[src/rtl/btb_pkg.sv]
// Shared types and defaults for the BTB update controller.
package btb_pkg;
  localparam int BTB_SIZE_DEF = 32;
  localparam int QDEPTH_DEF   = 4;
  localparam int IDX_W        = 16;
  localparam int ADDR_W       = 32;

  typedef enum logic [1:0] {SWEEP, IDLE, DRAIN} btb_state_e;

  // idx is wide enough for any supported BTB_SIZE; the top uses the low INDEX_BITS
  typedef struct packed {
    logic [IDX_W-1:0]  idx;
    logic [ADDR_W-1:0] target;
    logic              taken;
  } btb_upd_t;
endpackage

[src/rtl/btb_upd_fifo.sv]
// Circular update queue with clear and an optional tail-overwrite port.
module btb_upd_fifo
  import btb_pkg::*;
#(
  parameter int QDEPTH = QDEPTH_DEF,
  localparam int PW = $clog2(QDEPTH),
  localparam int CW = PW + 1
) (
  input  logic          clk,
  input  logic          rst,
  input  logic          clr,
  input  logic          push,
  input  logic          ovr,
  input  logic          pop,
  input  btb_upd_t      din,
  output btb_upd_t      head,
  output btb_upd_t      tail,
  output logic          full,
  output logic          empty,
  output logic [CW-1:0] count
);
  btb_upd_t        r_mem [QDEPTH];
  logic [PW-1:0]   r_wp, r_rp;
  logic [CW-1:0]   r_cnt;
  logic [PW-1:0]   w_tail_ptr, w_wr_ptr;

  assign w_tail_ptr = r_wp - PW'(1);
  assign w_wr_ptr   = ovr ? w_tail_ptr : r_wp;
  assign head  = r_mem[r_rp];
  assign tail  = r_mem[w_tail_ptr];
  assign count = r_cnt;
  assign full  = (r_cnt == CW'(QDEPTH));
  assign empty = (r_cnt == '0);

  always_ff @(posedge clk) begin
    if ((push || ovr) && !clr) r_mem[w_wr_ptr] <= din;
  end

  always_ff @(posedge clk or posedge rst) begin
    if (rst) begin
      r_wp  <= '0;
      r_rp  <= '0;
      r_cnt <= '0;
    end else if (clr) begin
      r_wp  <= '0;
      r_rp  <= '0;
      r_cnt <= '0;
    end else begin
      if (push) r_wp <= r_wp + PW'(1);
      if (pop)  r_rp <= r_rp + PW'(1);
      r_cnt <= r_cnt + CW'(push) - CW'(pop);
    end
  end
endmodule

[src/rtl/btb_update_ctrl.sv]
// Serialises resolved-branch updates and whole-BTB flush sweeps onto one write port.
// Optional BTB_UPD_COALESCE_EN: a push hitting the tail entry's index overwrites it.
module btb_update_ctrl
  import btb_pkg::*;
#(
  parameter int BTB_SIZE = BTB_SIZE_DEF,
  parameter int QDEPTH   = QDEPTH_DEF,
  localparam int INDEX_BITS = $clog2(BTB_SIZE),
  localparam int CW = $clog2(QDEPTH) + 1
) (
  input  logic                  clk,
  input  logic                  rst,
  input  logic                  upd_valid,
  input  logic [31:0]           upd_pc,
  input  logic [31:0]           upd_target,
  input  logic                  upd_taken,
  output logic                  upd_ready,
  input  logic                  flush_req,
  output logic                  wr_en,
  output logic [INDEX_BITS-1:0] wr_idx,
  output logic [31:0]           wr_target,
  output logic                  wr_valid,
  output logic                  busy,
  output logic                  sweep_done
);
  localparam logic [INDEX_BITS-1:0] K_LAST = INDEX_BITS'(BTB_SIZE - 1);

  btb_state_e            r_state, w_state_nxt;
  logic [INDEX_BITS-1:0] r_k, w_k_nxt;
  logic                  r_wr_en, r_wr_valid, r_sweep_done;
  logic [INDEX_BITS-1:0] r_wr_idx;
  logic [31:0]           r_wr_target;
  logic                  w_wr_en, w_wr_valid, w_sweep_done;
  logic [INDEX_BITS-1:0] w_wr_idx;
  logic [31:0]           w_wr_target;

  btb_upd_t              w_push_ent, w_head, w_tail;
  logic                  w_full, w_empty, w_accept, w_push, w_pop, w_ovr;
  logic [CW-1:0]         w_count, w_cnt_nxt;

  assign upd_ready  = ~w_full;
  assign w_accept   = upd_valid & upd_ready;
  assign w_push_ent = '{idx: IDX_W'(upd_pc[INDEX_BITS+1:2]), target: upd_target, taken: upd_taken};
  assign w_pop      = (r_state == DRAIN) & ~flush_req;

`ifdef BTB_UPD_COALESCE_EN
  // the tail may only be rewritten if it is not also the entry leaving this cycle
  assign w_ovr = w_accept & ~flush_req & ~w_empty & ~(w_pop & (w_count == CW'(1)))
               & (w_tail.idx == w_push_ent.idx);
`else
  assign w_ovr = 1'b0;
`endif

  assign w_push    = w_accept & ~w_ovr & ~flush_req;
  assign w_cnt_nxt = w_count + CW'(w_push) - CW'(w_pop);

  btb_upd_fifo #(.QDEPTH(QDEPTH)) u_fifo (
    .clk(clk), .rst(rst), .clr(flush_req),
    .push(w_push), .ovr(w_ovr), .pop(w_pop), .din(w_push_ent),
    .head(w_head), .tail(w_tail), .full(w_full), .empty(w_empty), .count(w_count)
  );

  always_comb begin
    w_state_nxt  = r_state;
    w_k_nxt      = r_k;
    w_wr_en      = 1'b0;
    w_wr_idx     = r_wr_idx;
    w_wr_target  = r_wr_target;
    w_wr_valid   = r_wr_valid;
    w_sweep_done = 1'b0;
    if (flush_req) begin
      w_state_nxt = SWEEP;
      w_k_nxt     = '0;
    end else begin
      case (r_state)
        SWEEP: begin
          w_wr_en     = 1'b1;
          w_wr_idx    = r_k;
          w_wr_target = '0;
          w_wr_valid  = 1'b0;
          w_k_nxt     = r_k + 1'b1;
          if (r_k == K_LAST) begin
            w_sweep_done = 1'b1;
            w_state_nxt  = (w_cnt_nxt != '0) ? DRAIN : IDLE;
          end
        end
        IDLE: if (w_push) w_state_nxt = DRAIN;
        DRAIN: begin
          w_wr_en     = 1'b1;
          w_wr_idx    = w_head.idx[INDEX_BITS-1:0];
          w_wr_target = w_head.taken ? w_head.target : '0;
          w_wr_valid  = w_head.taken;
          if (w_cnt_nxt == '0) w_state_nxt = IDLE;
        end
        default: w_state_nxt = SWEEP;
      endcase
    end
  end

  always_ff @(posedge clk or posedge rst) begin
    if (rst) begin
      r_state      <= SWEEP;
      r_k          <= '0;
      r_wr_en      <= 1'b0;
      r_wr_idx     <= '0;
      r_wr_target  <= '0;
      r_wr_valid   <= 1'b0;
      r_sweep_done <= 1'b0;
    end else begin
      r_state      <= w_state_nxt;
      r_k          <= w_k_nxt;
      r_wr_en      <= w_wr_en;
      r_wr_idx     <= w_wr_idx;
      r_wr_target  <= w_wr_target;
      r_wr_valid   <= w_wr_valid;
      r_sweep_done <= w_sweep_done;
    end
  end

  assign wr_en      = r_wr_en;
  assign wr_idx     = r_wr_idx;
  assign wr_target  = r_wr_target;
  assign wr_valid   = r_wr_valid;
  assign sweep_done = r_sweep_done;
  assign busy       = (r_state != IDLE);

  logic w_unused;
  assign w_unused = &{1'b0, upd_pc[31:INDEX_BITS+2], upd_pc[1:0],
                      w_head.idx[IDX_W-1:INDEX_BITS], w_tail, w_empty};
endmodule
[config.mk]
export PLATFORM = ihp-sg13g2
export DESIGN_NAME = btb_update_ctrl
export DESIGN_NICKNAME = d
export VERILOG_FILES = /design/src/rtl/btb_pkg.sv /design/src/rtl/btb_upd_fifo.sv /design/src/rtl/btb_update_ctrl.sv
export SDC_FILE = /design/constraint.sdc
export NUM_CORES = 1
export LEC_CHECK = 0
export BUFFER_PORTS_ARGS = -buffer_cell sg13g2_buf_2
export CORE_MARGIN = 20
export CORE_UTILIZATION = 30
export DETAILED_ROUTE_END_ITERATION = 7
export PLACE_DENSITY = 0.55
export SLEW_MARGIN = 0
export SYNTH_ARGS = -nofsm -noshare
export SYNTH_HDL_FRONTEND = slang
export SYNTH_SLANG_ARGS = --single-unit
[constraint.sdc]
create_clock -name clk -period 1.5 [get_ports clk]
set_input_delay 0.15 -clock clk [delete_from_list [all_inputs] [get_ports clk]]
set_output_delay 0.15 -clock clk [all_outputs]
set_load 0.02 [all_outputs]
==> out/results.txt, run 1 <==
Post-synthesis compound-gate area fraction - 0.03601
Arr. time, crit path - 1.55 ns
Post-synthesis simple-gate area fraction - 0.03298
I/O Buffers - 83
Register area share after synthesis - 0.5956
Relative slew slack - 0.8440
Synth Flop Type - dfrbpq_1
DRC viols - 0
Pint - 12.90 mW
Fin nets - 974
Crit Path Class - in -> reg
Critical Path End Type - register
Largest cells by area after synthesis - dfrbpq_1 (60%), mux2_1 (17%), mux4_1 (8.5%)
Final Skew - 0.005876 ns
Sequential power share - 0.621
Hold Path Class - in -> reg
Netlist cell types - 34
FP Rows - 62
Share of layout cells above drive strength 1 - 0.1667
Worst skew pair latency - 0.30 ns
Max-fanout violation count - 0
Filler cells - 3,393
ANT cells - 0
Total iterations of the first detailed-routing run - 4
Num CTS Buffers - 31
Synth Register Bits - 206
Least-Margin Pin Slew - 0.3911 ns
Crit share post-route - 0.9137
Tapcells - 0
Slowest CP cell - dlygate4sd3_1
Htree depth - 2
Syn Area/Cell - 27.55 sq um
Net Switching - 2.377 mW
Overall Power - 15.28 mW
Cell taking the most area after synthesis - dfrbpq_1
Sequential Area - 10,090 sq um
DRT antenna net count - 0
Final setup fails - 0
Vias in the first global route - 6,041
Net Sw Frac - 0.1556
Setup_tns - 0 ns
Max-capacitance violation count - 0
Synth warn - 1
Initial antenna violation count - 0
Clock sink count - 206
CTS tree - done
Synthesized netlist cell count - 615
Avg WL per Cell - 31.81 um
XOR/XNOR Fraction of Synth Area - 0.005997
Most used cell, CP - buf_2
Finished Core Util - 0.3576
Fin crit period - 1.371 ns
Final Max Tran Viols - 0
Gpl congestion - 0.4907
Static leakage - 2366 nW
IO Count - 111
Clock input transition at the sequential cells of the worst setup and hold paths - 0.03 ns
Final instance area - 19,870 sq um
RSZ-0062 raised after global routing - false
Max Fclk - 729.6 MHz
Largest net degree at the start of global routing - 9
CP startpoint kind - primary input
Multi-input logic area - 5550 sq um
Core area - 55,570 sq um
DRT iter0 DRCs - 147
Die Area - 77,100 sq um
Post-synth top area share - 0.5956
Grt total ovfl - 0
CTS resizes - 0
Worst stage delay on the critical path - 0.36 ns
Power Density - 768.7 nW/um^2
Die height - 277.7 um
Die W - 277.7 um
Gr usage total - 0.04984
Dpl cell area - 18,450 sq um
Root Driver - buf_8
Critical-path maximum fanout - 8
Total Routed Length - 28,820 um
Mapped Area - 16,940 sq um
Detail Placement HPWL - 21,120 um
Final Hold Viols - 0
Layout area overhead - 17.28%
Crit path required time - 1.68 ns
Mux cell area share after synthesis - 0.2525
Routed vias/inst - 5.733
First-pass GRT wire length - 44,010 um
Outcome - complete, no violations
Main combinational cell family by area after synthesis - multiplexers
Initial core utilization - 0.3049
Clk pwr share - 0.296
Gate power share - 0.083
Via count - 5,194
VDD IR max - 8423 uV
Clock buffer depth - 3
Crit-path cells - dlygate4sd3_1, buf_2, nand2b_2, a21oi_2, nand3_1, buf_4, buf_2, mux2_1
[layout by cell type (no fill, tap or decap), drive strengths merged, types with 2 or more instances in the layout]
cell type	netlist	final
dfrbpq	206	206
buf	49	187
mux2	156	156
tiehi	1	152
inv	39	40
mux4	38	38
a22oi	33	33
nor2	14	14
a21oi	12	12
nand2	10	10
nand3	9	9
o21ai	8	8
nor2b	7	7
nand2b	5	5
xor2	4	4
a21o	4	4
xnor2	3	3
and3	3	3
and4	2	2
or2	2	2
nor3	2	2
or3	2	2
nand3b	2	2
[cell type report]
cell class	count	area share
clock buffer	33	0.06984
clock inverter	1	0.0003652
inverter	39	0.01068
multi-input combinational	320	0.2793
sequential	206	0.5078
tie	152	0.05551
timing repair buffer	155	0.07651
[layer usage]
metal	up-vias	global-route usage	wire length [um]
Metal4	0	0	10
Metal3	3	0.09062	14280
Metal1	2852	-	-
Metal5	-	0	0
Metal2	2339	0.1104	14540
[metrics by stage]
stage	setup WS [ns]	hold slack (ns)	std cells
detailed placement	0.09088	0.2770	870
global placement	0.08324	0.2748	870
finish	0.1294	0.06325	906
CTS	0.04442	0.03409	905
global route	0.01377	0.03117	906
floorplan	0.1964	0.2616	766
[logic make-up after synthesis]
kind of cell	after synthesis
compound gates	58
buf+inv	88
xor+xnor	7
simple gates	61
other cells	1
mux	194
flops	206
[registers in the layout, indices dropped and copies added (netlist names)]
| name | count |
|---|---|
| r_state | 2 |
| wr_valid | 1 |
| wr_idx | 5 |
| wr_en | 1 |
| wr_target | 32 |
| r_k | 5 |
| u_fifo.r_wp | 2 |
| u_fifo.r_rp | 2 |
| u_fifo.count | 3 |
| sweep_done | 1 |
| u_fifo.r_mem | 152 |
[Yosys cell counts (9+ instances only)]
| library cell | count |
|---|---|
| a21oi_1 | 11 |
| buf_1 | 10 |
| buf_8 | 9 |
| inv_1 | 39 |
| nor2_1 | 13 |
| mux4_1 | 38 |
| buf_4 | 10 |
| a22oi_1 | 33 |
| mux2_1 | 156 |
| nand2_1 | 10 |
| buf_16 | 13 |
| dfrbpq_1 | 206 |
| nand3_1 | 9 |
[critical path, delay by kind of cell]
kind	cells	cell delay, ns
AO/OA/AOI/OAI	1	0.13
multiplexers	1	0.15
AND/OR/NAND/NOR	2	0.32
buffers and inverters	4	0.80
[final timing paths]
kind                           startpoint             endpoint  slack [ns]  cells past startpoint
max in group asynchronous             rst        wr_target[29]        0.97                      4
hold reg to reg                 wr_idx[2]            wr_idx[2]        0.28                      2
min in group asynchronous             rst         wr_target[8]        0.23                      2
setup reg to reg           u_fifo.r_rp[0]         wr_target[2]        0.17                      5
hold / removal              upd_target[9]  u_fifo.r_mem[3][10]        0.06                      2
setup / recovery                flush_req  u_fifo.r_mem[3][15]        0.13                      8
[power by group through the flow]
stage                     registers (mW)  clock network (mW)  logic (mW)
final                               9.48                4.53        1.27
after global routing                9.58                4.82        1.40
after global placement              9.55                   0        1.25
after detailed placement            9.56                   0        1.26
after CTS                           9.50                4.62        1.28
after floorplan                     9.40                   0        1.09
[timing repair]
item	in CTS	in global routing
endpoints found under the setup margin	0	21
setup buffers	0	1
hold endpoints to repair	1	0
hold buffers	1	0
Note: power is estimated with default switching activity, not from simulation.
==> run 2, diff against run 1 <==
==> constraint.sdc (replaced) <==
create_clock -name clk -period 1.5 [get_ports clk]
set_input_delay 0.375 -clock clk [delete_from_list [all_inputs] [get_ports clk]]
set_output_delay 0.375 -clock clk [all_outputs]
set_load 0.02 [all_outputs]
==> out/results.txt, run 2 (same netlist as run 1, synthesis figures left out) <==
Tapcells - 0
Crit Path Class - reg -> out
DRT iter0 DRCs - 155
HP Start - wr_idx[3]
Clock buffer depth - 3
Setup Buffers After CTS - 0
Fin crit period - 1.270 ns
Final Skew - 0.009927 ns
Crit share post-route - 0.8468
CTS resizes - 0
Pint - 12.92 mW
Critical-path maximum fanout - 8
Filler cells - 3,414
Setup_tns - 0 ns
Gr usage total - 0.04946
I/O Buffers - 83
Num CTS Buffers - 31
Reg-to-reg startpoint - u_fifo.count[1]
First-pass GRT wire length - 43,770 um
Net Switching - 2.403 mW
Net Sw Frac - 0.1568
Avg WL per Cell - 31.64 um
CP Launch Point - r_state[1]
Relative slew slack - 0.8572
Initial antenna violation count - 0
IO Count - 111
RSZ-0062 raised after global routing - false
Sequential power share - 0.619
Final setup margin - 0.2298 ns
Routed vias/inst - 5.739
Clk pwr share - 0.297
Hold Path Class - reg -> reg
Commonest non-fill, non-tap cell in the layout - dfrbpq_1
CP startpoint kind - register
ANT cells - 0
Crit path required time - 1.12 ns
Die height - 277.7 um
Worst hold stages - 2
Final Max Tran Viols - 0
Critical Path End Type - primary output
Clock sink count - 206
Clock input transition at the sequential cells of the worst setup and hold paths - 0.03 ns
Share of layout cells above drive strength 1 - 0.1800
Finished Core Util - 0.3616
Arr. time, crit path - 0.90 ns
Htree depth - 2
Worst slack at placement - 0.07725 ns
Max Fclk - 787.3 MHz
Hold slack final - 0.2795 ns
Total Routed Length - 28,830 um
Power Density - 762.5 nW/um^2
Sequential Area - 10,090 sq um
Core area - 55,570 sq um
Hold-fix buffers, CTS - 0
DRT antenna net count - 0
Fin nets - 979
Detail Placement HPWL - 21,180 um
Vias in the first global route - 5,964
Wl on Metal2 - 14,300 um
Final instance area - 20,090 sq um
VDD IR max - 5728 uV
Final setup fails - 0
Outcome - complete, no violations
Multi-input logic area - 5550 sq um
Max FFs per register - 152
Die Area - 77,100 sq um
Die W - 277.7 um
DRC viols - 0
Largest reg by FF count - u_fifo.r_mem
Initial core utilization - 0.3049
Total iterations of the first detailed-routing run - 4
Layout area overhead - 18.59%
Gate power share - 0.084
Root Driver - buf_8
Least-Margin Pin Slew - 0.3581 ns
Via count - 5,228
Gpl congestion - 0.4925
Grt total ovfl - 0
Metal3 routed WL - 14,430 um
Max-capacitance violation count - 0
Final Hold Viols - 0
CTS tree - done
Static leakage - 2350 nW
Dpl cell area - 18,700 sq um
FP Rows - 62
Routed length on Metal4 - 102 um
Commonest non-fill, non-tap cells in the layout - dfrbpq_1 (206), mux2_1 (156), tiehi (152), buf_2 (97)
Max-fanout violation count - 0
Worst skew pair latency - 0.31 ns
FF-to-FF path depth - 6
Largest net degree at the start of global routing - 9
==> run 2: cell types whose count changed in the layout (fill, tap and decap cells not counted), sizes merged <==
cell and delta:
buf +6, dlygate4sd3 -1
==> run 2: power groups by stage <==
stage               Combinational [mW]  Clock (mW)  Sequential [mW]
CTS                               1.31        4.63             9.50
detailed placement                1.29           0             9.56
global route                      1.42        4.82             9.58
global placement                  1.28           0             9.55
finish                            1.29        4.55             9.48
floorplan                         1.09           0             9.40
==> run 2: area by class of cell <==
cell class | count | share of cell area
tie | 152 | 0.05490
clock inverter | 1 | 0.0003612
inverter | 39 | 0.01065
clock buffer | 33 | 0.06907
multi-input combinational | 320 | 0.2762
timing repair buffer | 160 | 0.08659
sequential | 206 | 0.5022
==> run 2: critical path, stage by stage (launching register included) <==
cell and delay, ns:
dfrbpq_1 0.18, buf_1 0.16, nand2b_1 0.13, buf_2 0.13
==> run 2: per-layer routing <==
| layer | vias up | GRT usage | part of all wire |
|---|---|---|---|
| Metal4 | 0 | 0 | 0.0035 |
| Metal5 | - | 0 | 0 |
| Metal2 | 2348 | 0.1081 | 0.50 |
| Metal3 | 19 | 0.09106 | 0.50 |
| Metal1 | 2861 | - | - |
==> run 2: worst paths after layout <==
path                                        to  slack, ns
max                                       busy       0.23
min reg2reg                          wr_idx[3]       0.28
min                                  wr_idx[3]       0.28
min in group asynchronous        wr_target[16]       0.40
max reg2reg                u_fifo.r_mem[0][24]       0.27
max in group asynchronous         wr_target[0]       0.72
==> run 2: per-stage QoR <==
step                      cells  power (mW)
after floorplan             766       10.49
after global placement      877       10.82
after detailed placement    877       10.85
after CTS                   911       15.44
after global routing        911       15.81
final                       911       15.32
==> run 3, diff against run 2 <==
==> constraint.sdc (replaced) <==
create_clock -name clk -period 1.33 [get_ports clk]
set_input_delay 0.3325 -clock clk [delete_from_list [all_inputs] [get_ports clk]]
set_output_delay 0.3325 -clock clk [all_outputs]
set_load 0.02 [all_outputs]
==> out/results.txt, run 3 (same netlist as run 1, synthesis figures left out) <==
Outcome - complete, no violations
Fin crit period - 1.230 ns
Max Fclk - 813.1 MHz
Critical-path maximum fanout - 7
Vias in the first global route - 5,928
Commonest non-fill, non-tap cells in the layout - dfrbpq_1 (206), mux2_1 (156), tiehi (152), buf_2 (103)
Setup_tns - 0 ns
Max-capacitance violation count - 0
Total Routed Length - 29,380 um
CP startpoint kind - register
Final setup fails - 0
Setup Buffers After CTS - 0
FP Rows - 62
Hold-fix buffers, CTS - 0
Power Density - 857.4 nW/um^2
Total iterations of the first detailed-routing run - 4
First-pass GRT wire length - 44,090 um
CTS tree - done
Clock input transition at the sequential cells of the worst setup and hold paths - 0.03 ns
Final Skew - 0.004518 ns
Via count - 5,254
Detail Placement HPWL - 21,560 um
Tapcells - 0
Initial antenna violation count - 0
Static leakage - 2353 nW
DRT iter0 DRCs - 157
Grt total ovfl - 0
Max-fanout violation count - 0
Slowest CP cell - dfrbpq_1
Least-Margin Pin Slew - 0.2198 ns
I/O Buffers - 83
Htree depth - 2
Post-route insts no fill - 919
Share of layout cells above drive strength 1 - 0.1893
Placed cells - 885
Layout area overhead - 19.09%
Largest net degree at the start of global routing - 9
Final Max Tran Viols - 0
CTS resizes - 0
Max FFs per register - 152
CP bufs+invs - 2
Initial core utilization - 0.3049
Crit share post-route - 0.9247
DRT antenna net count - 0
Root Driver - buf_8
RSZ-0062 raised after global routing - false
Commonest non-fill, non-tap cell in the layout - dfrbpq_1
Final Hold Viols - 0
Routed vias/inst - 5.717
Hold Path Class - in -> reg
Clock buffer depth - 3
VDD IR max - 16,080 uV
Gr usage total - 0.05013
Worst stage delay on the critical path - 0.19 ns
Num CTS Buffers - 31
Die Area - 77,100 sq um
Fin nets - 987
Arr. time, crit path - 0.90 ns
Filler cells - 3,386
Overall Power - 17.30 mW
Core area - 55,570 sq um
CP top delay family - buffers and inverters
Clock sink count - 206
Die W - 277.7 um
Die height - 277.7 um
Worst skew pair latency - 0.30 ns
Avg WL per Cell - 31.97 um
Relative slew slack - 0.9124
Crit-path cells - buf_1, nand2b_1, buf_2
Largest reg by FF count - u_fifo.r_mem
Crit Path Class - reg -> out
IO Count - 111
Critical Path End Type - primary output
Gpl congestion - 0.4915
Finished Core Util - 0.3631
Crit path required time - 1.00 ns
ANT cells - 0
DRC viols - 0
-- run 3: final timing paths --
kind,from,to,slack (ns),cells after the start
setup / recovery,r_state[1],busy,0.10,3
max in group asynchronous,rst,wr_target[0],0.65,4
min in group asynchronous,rst,wr_target[13],0.29,2
setup reg to reg,u_fifo.count[0],u_fifo.r_mem[3][32],0.14,6
hold / removal,upd_target[20],u_fifo.r_mem[3][21],0.24,2
hold reg to reg,wr_idx[4],wr_idx[4],0.28,2
-- run 3: metal layers --
metal   vias to the layer above  wire, um  track usage
Metal1                     2881         -            -
Metal2                     2345     14880       0.1117
Metal3                       24     14390      0.09062
Metal4                        4        97            0
Metal5                        -        12            0
-- run 3: metrics by stage --
step	instance area (sq um)	setup WS, ns	hold WS (ns)
detailed placement	18780	-0.08982	0.2780
global placement	18780	-0.07318	0.2739
floorplan	18040	0.09873	0.2986
CTS	20180	0.06446	0.2117
global route	20180	0.002444	0.2110
finish	20180	0.1002	0.2442
-- run 3: cell type report --
type                    count  area, sq um  share of cell area
tie cells                 152         1103             0.05467
clock inverters             1        7.258           0.0003596
multi-input cells         320         5550              0.2750
repair buffers            168         1825             0.09045
clock buffers              33         1388             0.06878
flip-flops and latches    206        10090              0.5001
inverters                  39        214.1             0.01061
-- run 3: worst register-to-register path, stage delays in order (launching register included) --
cell      delay [ns]
dfrbpq_1        0.21
nor2_2          0.07
a21oi_2         0.15
nand3_1         0.18
buf_2           0.15
buf_1           0.15
mux2_1          0.16
-- run 3: power by group --
group	internal (mW)	switching [mW]	total [mW]
Combinational	1.02	0.460	1.48
Sequential	10.2	0.447	10.7
Clock	3.32	1.82	5.14
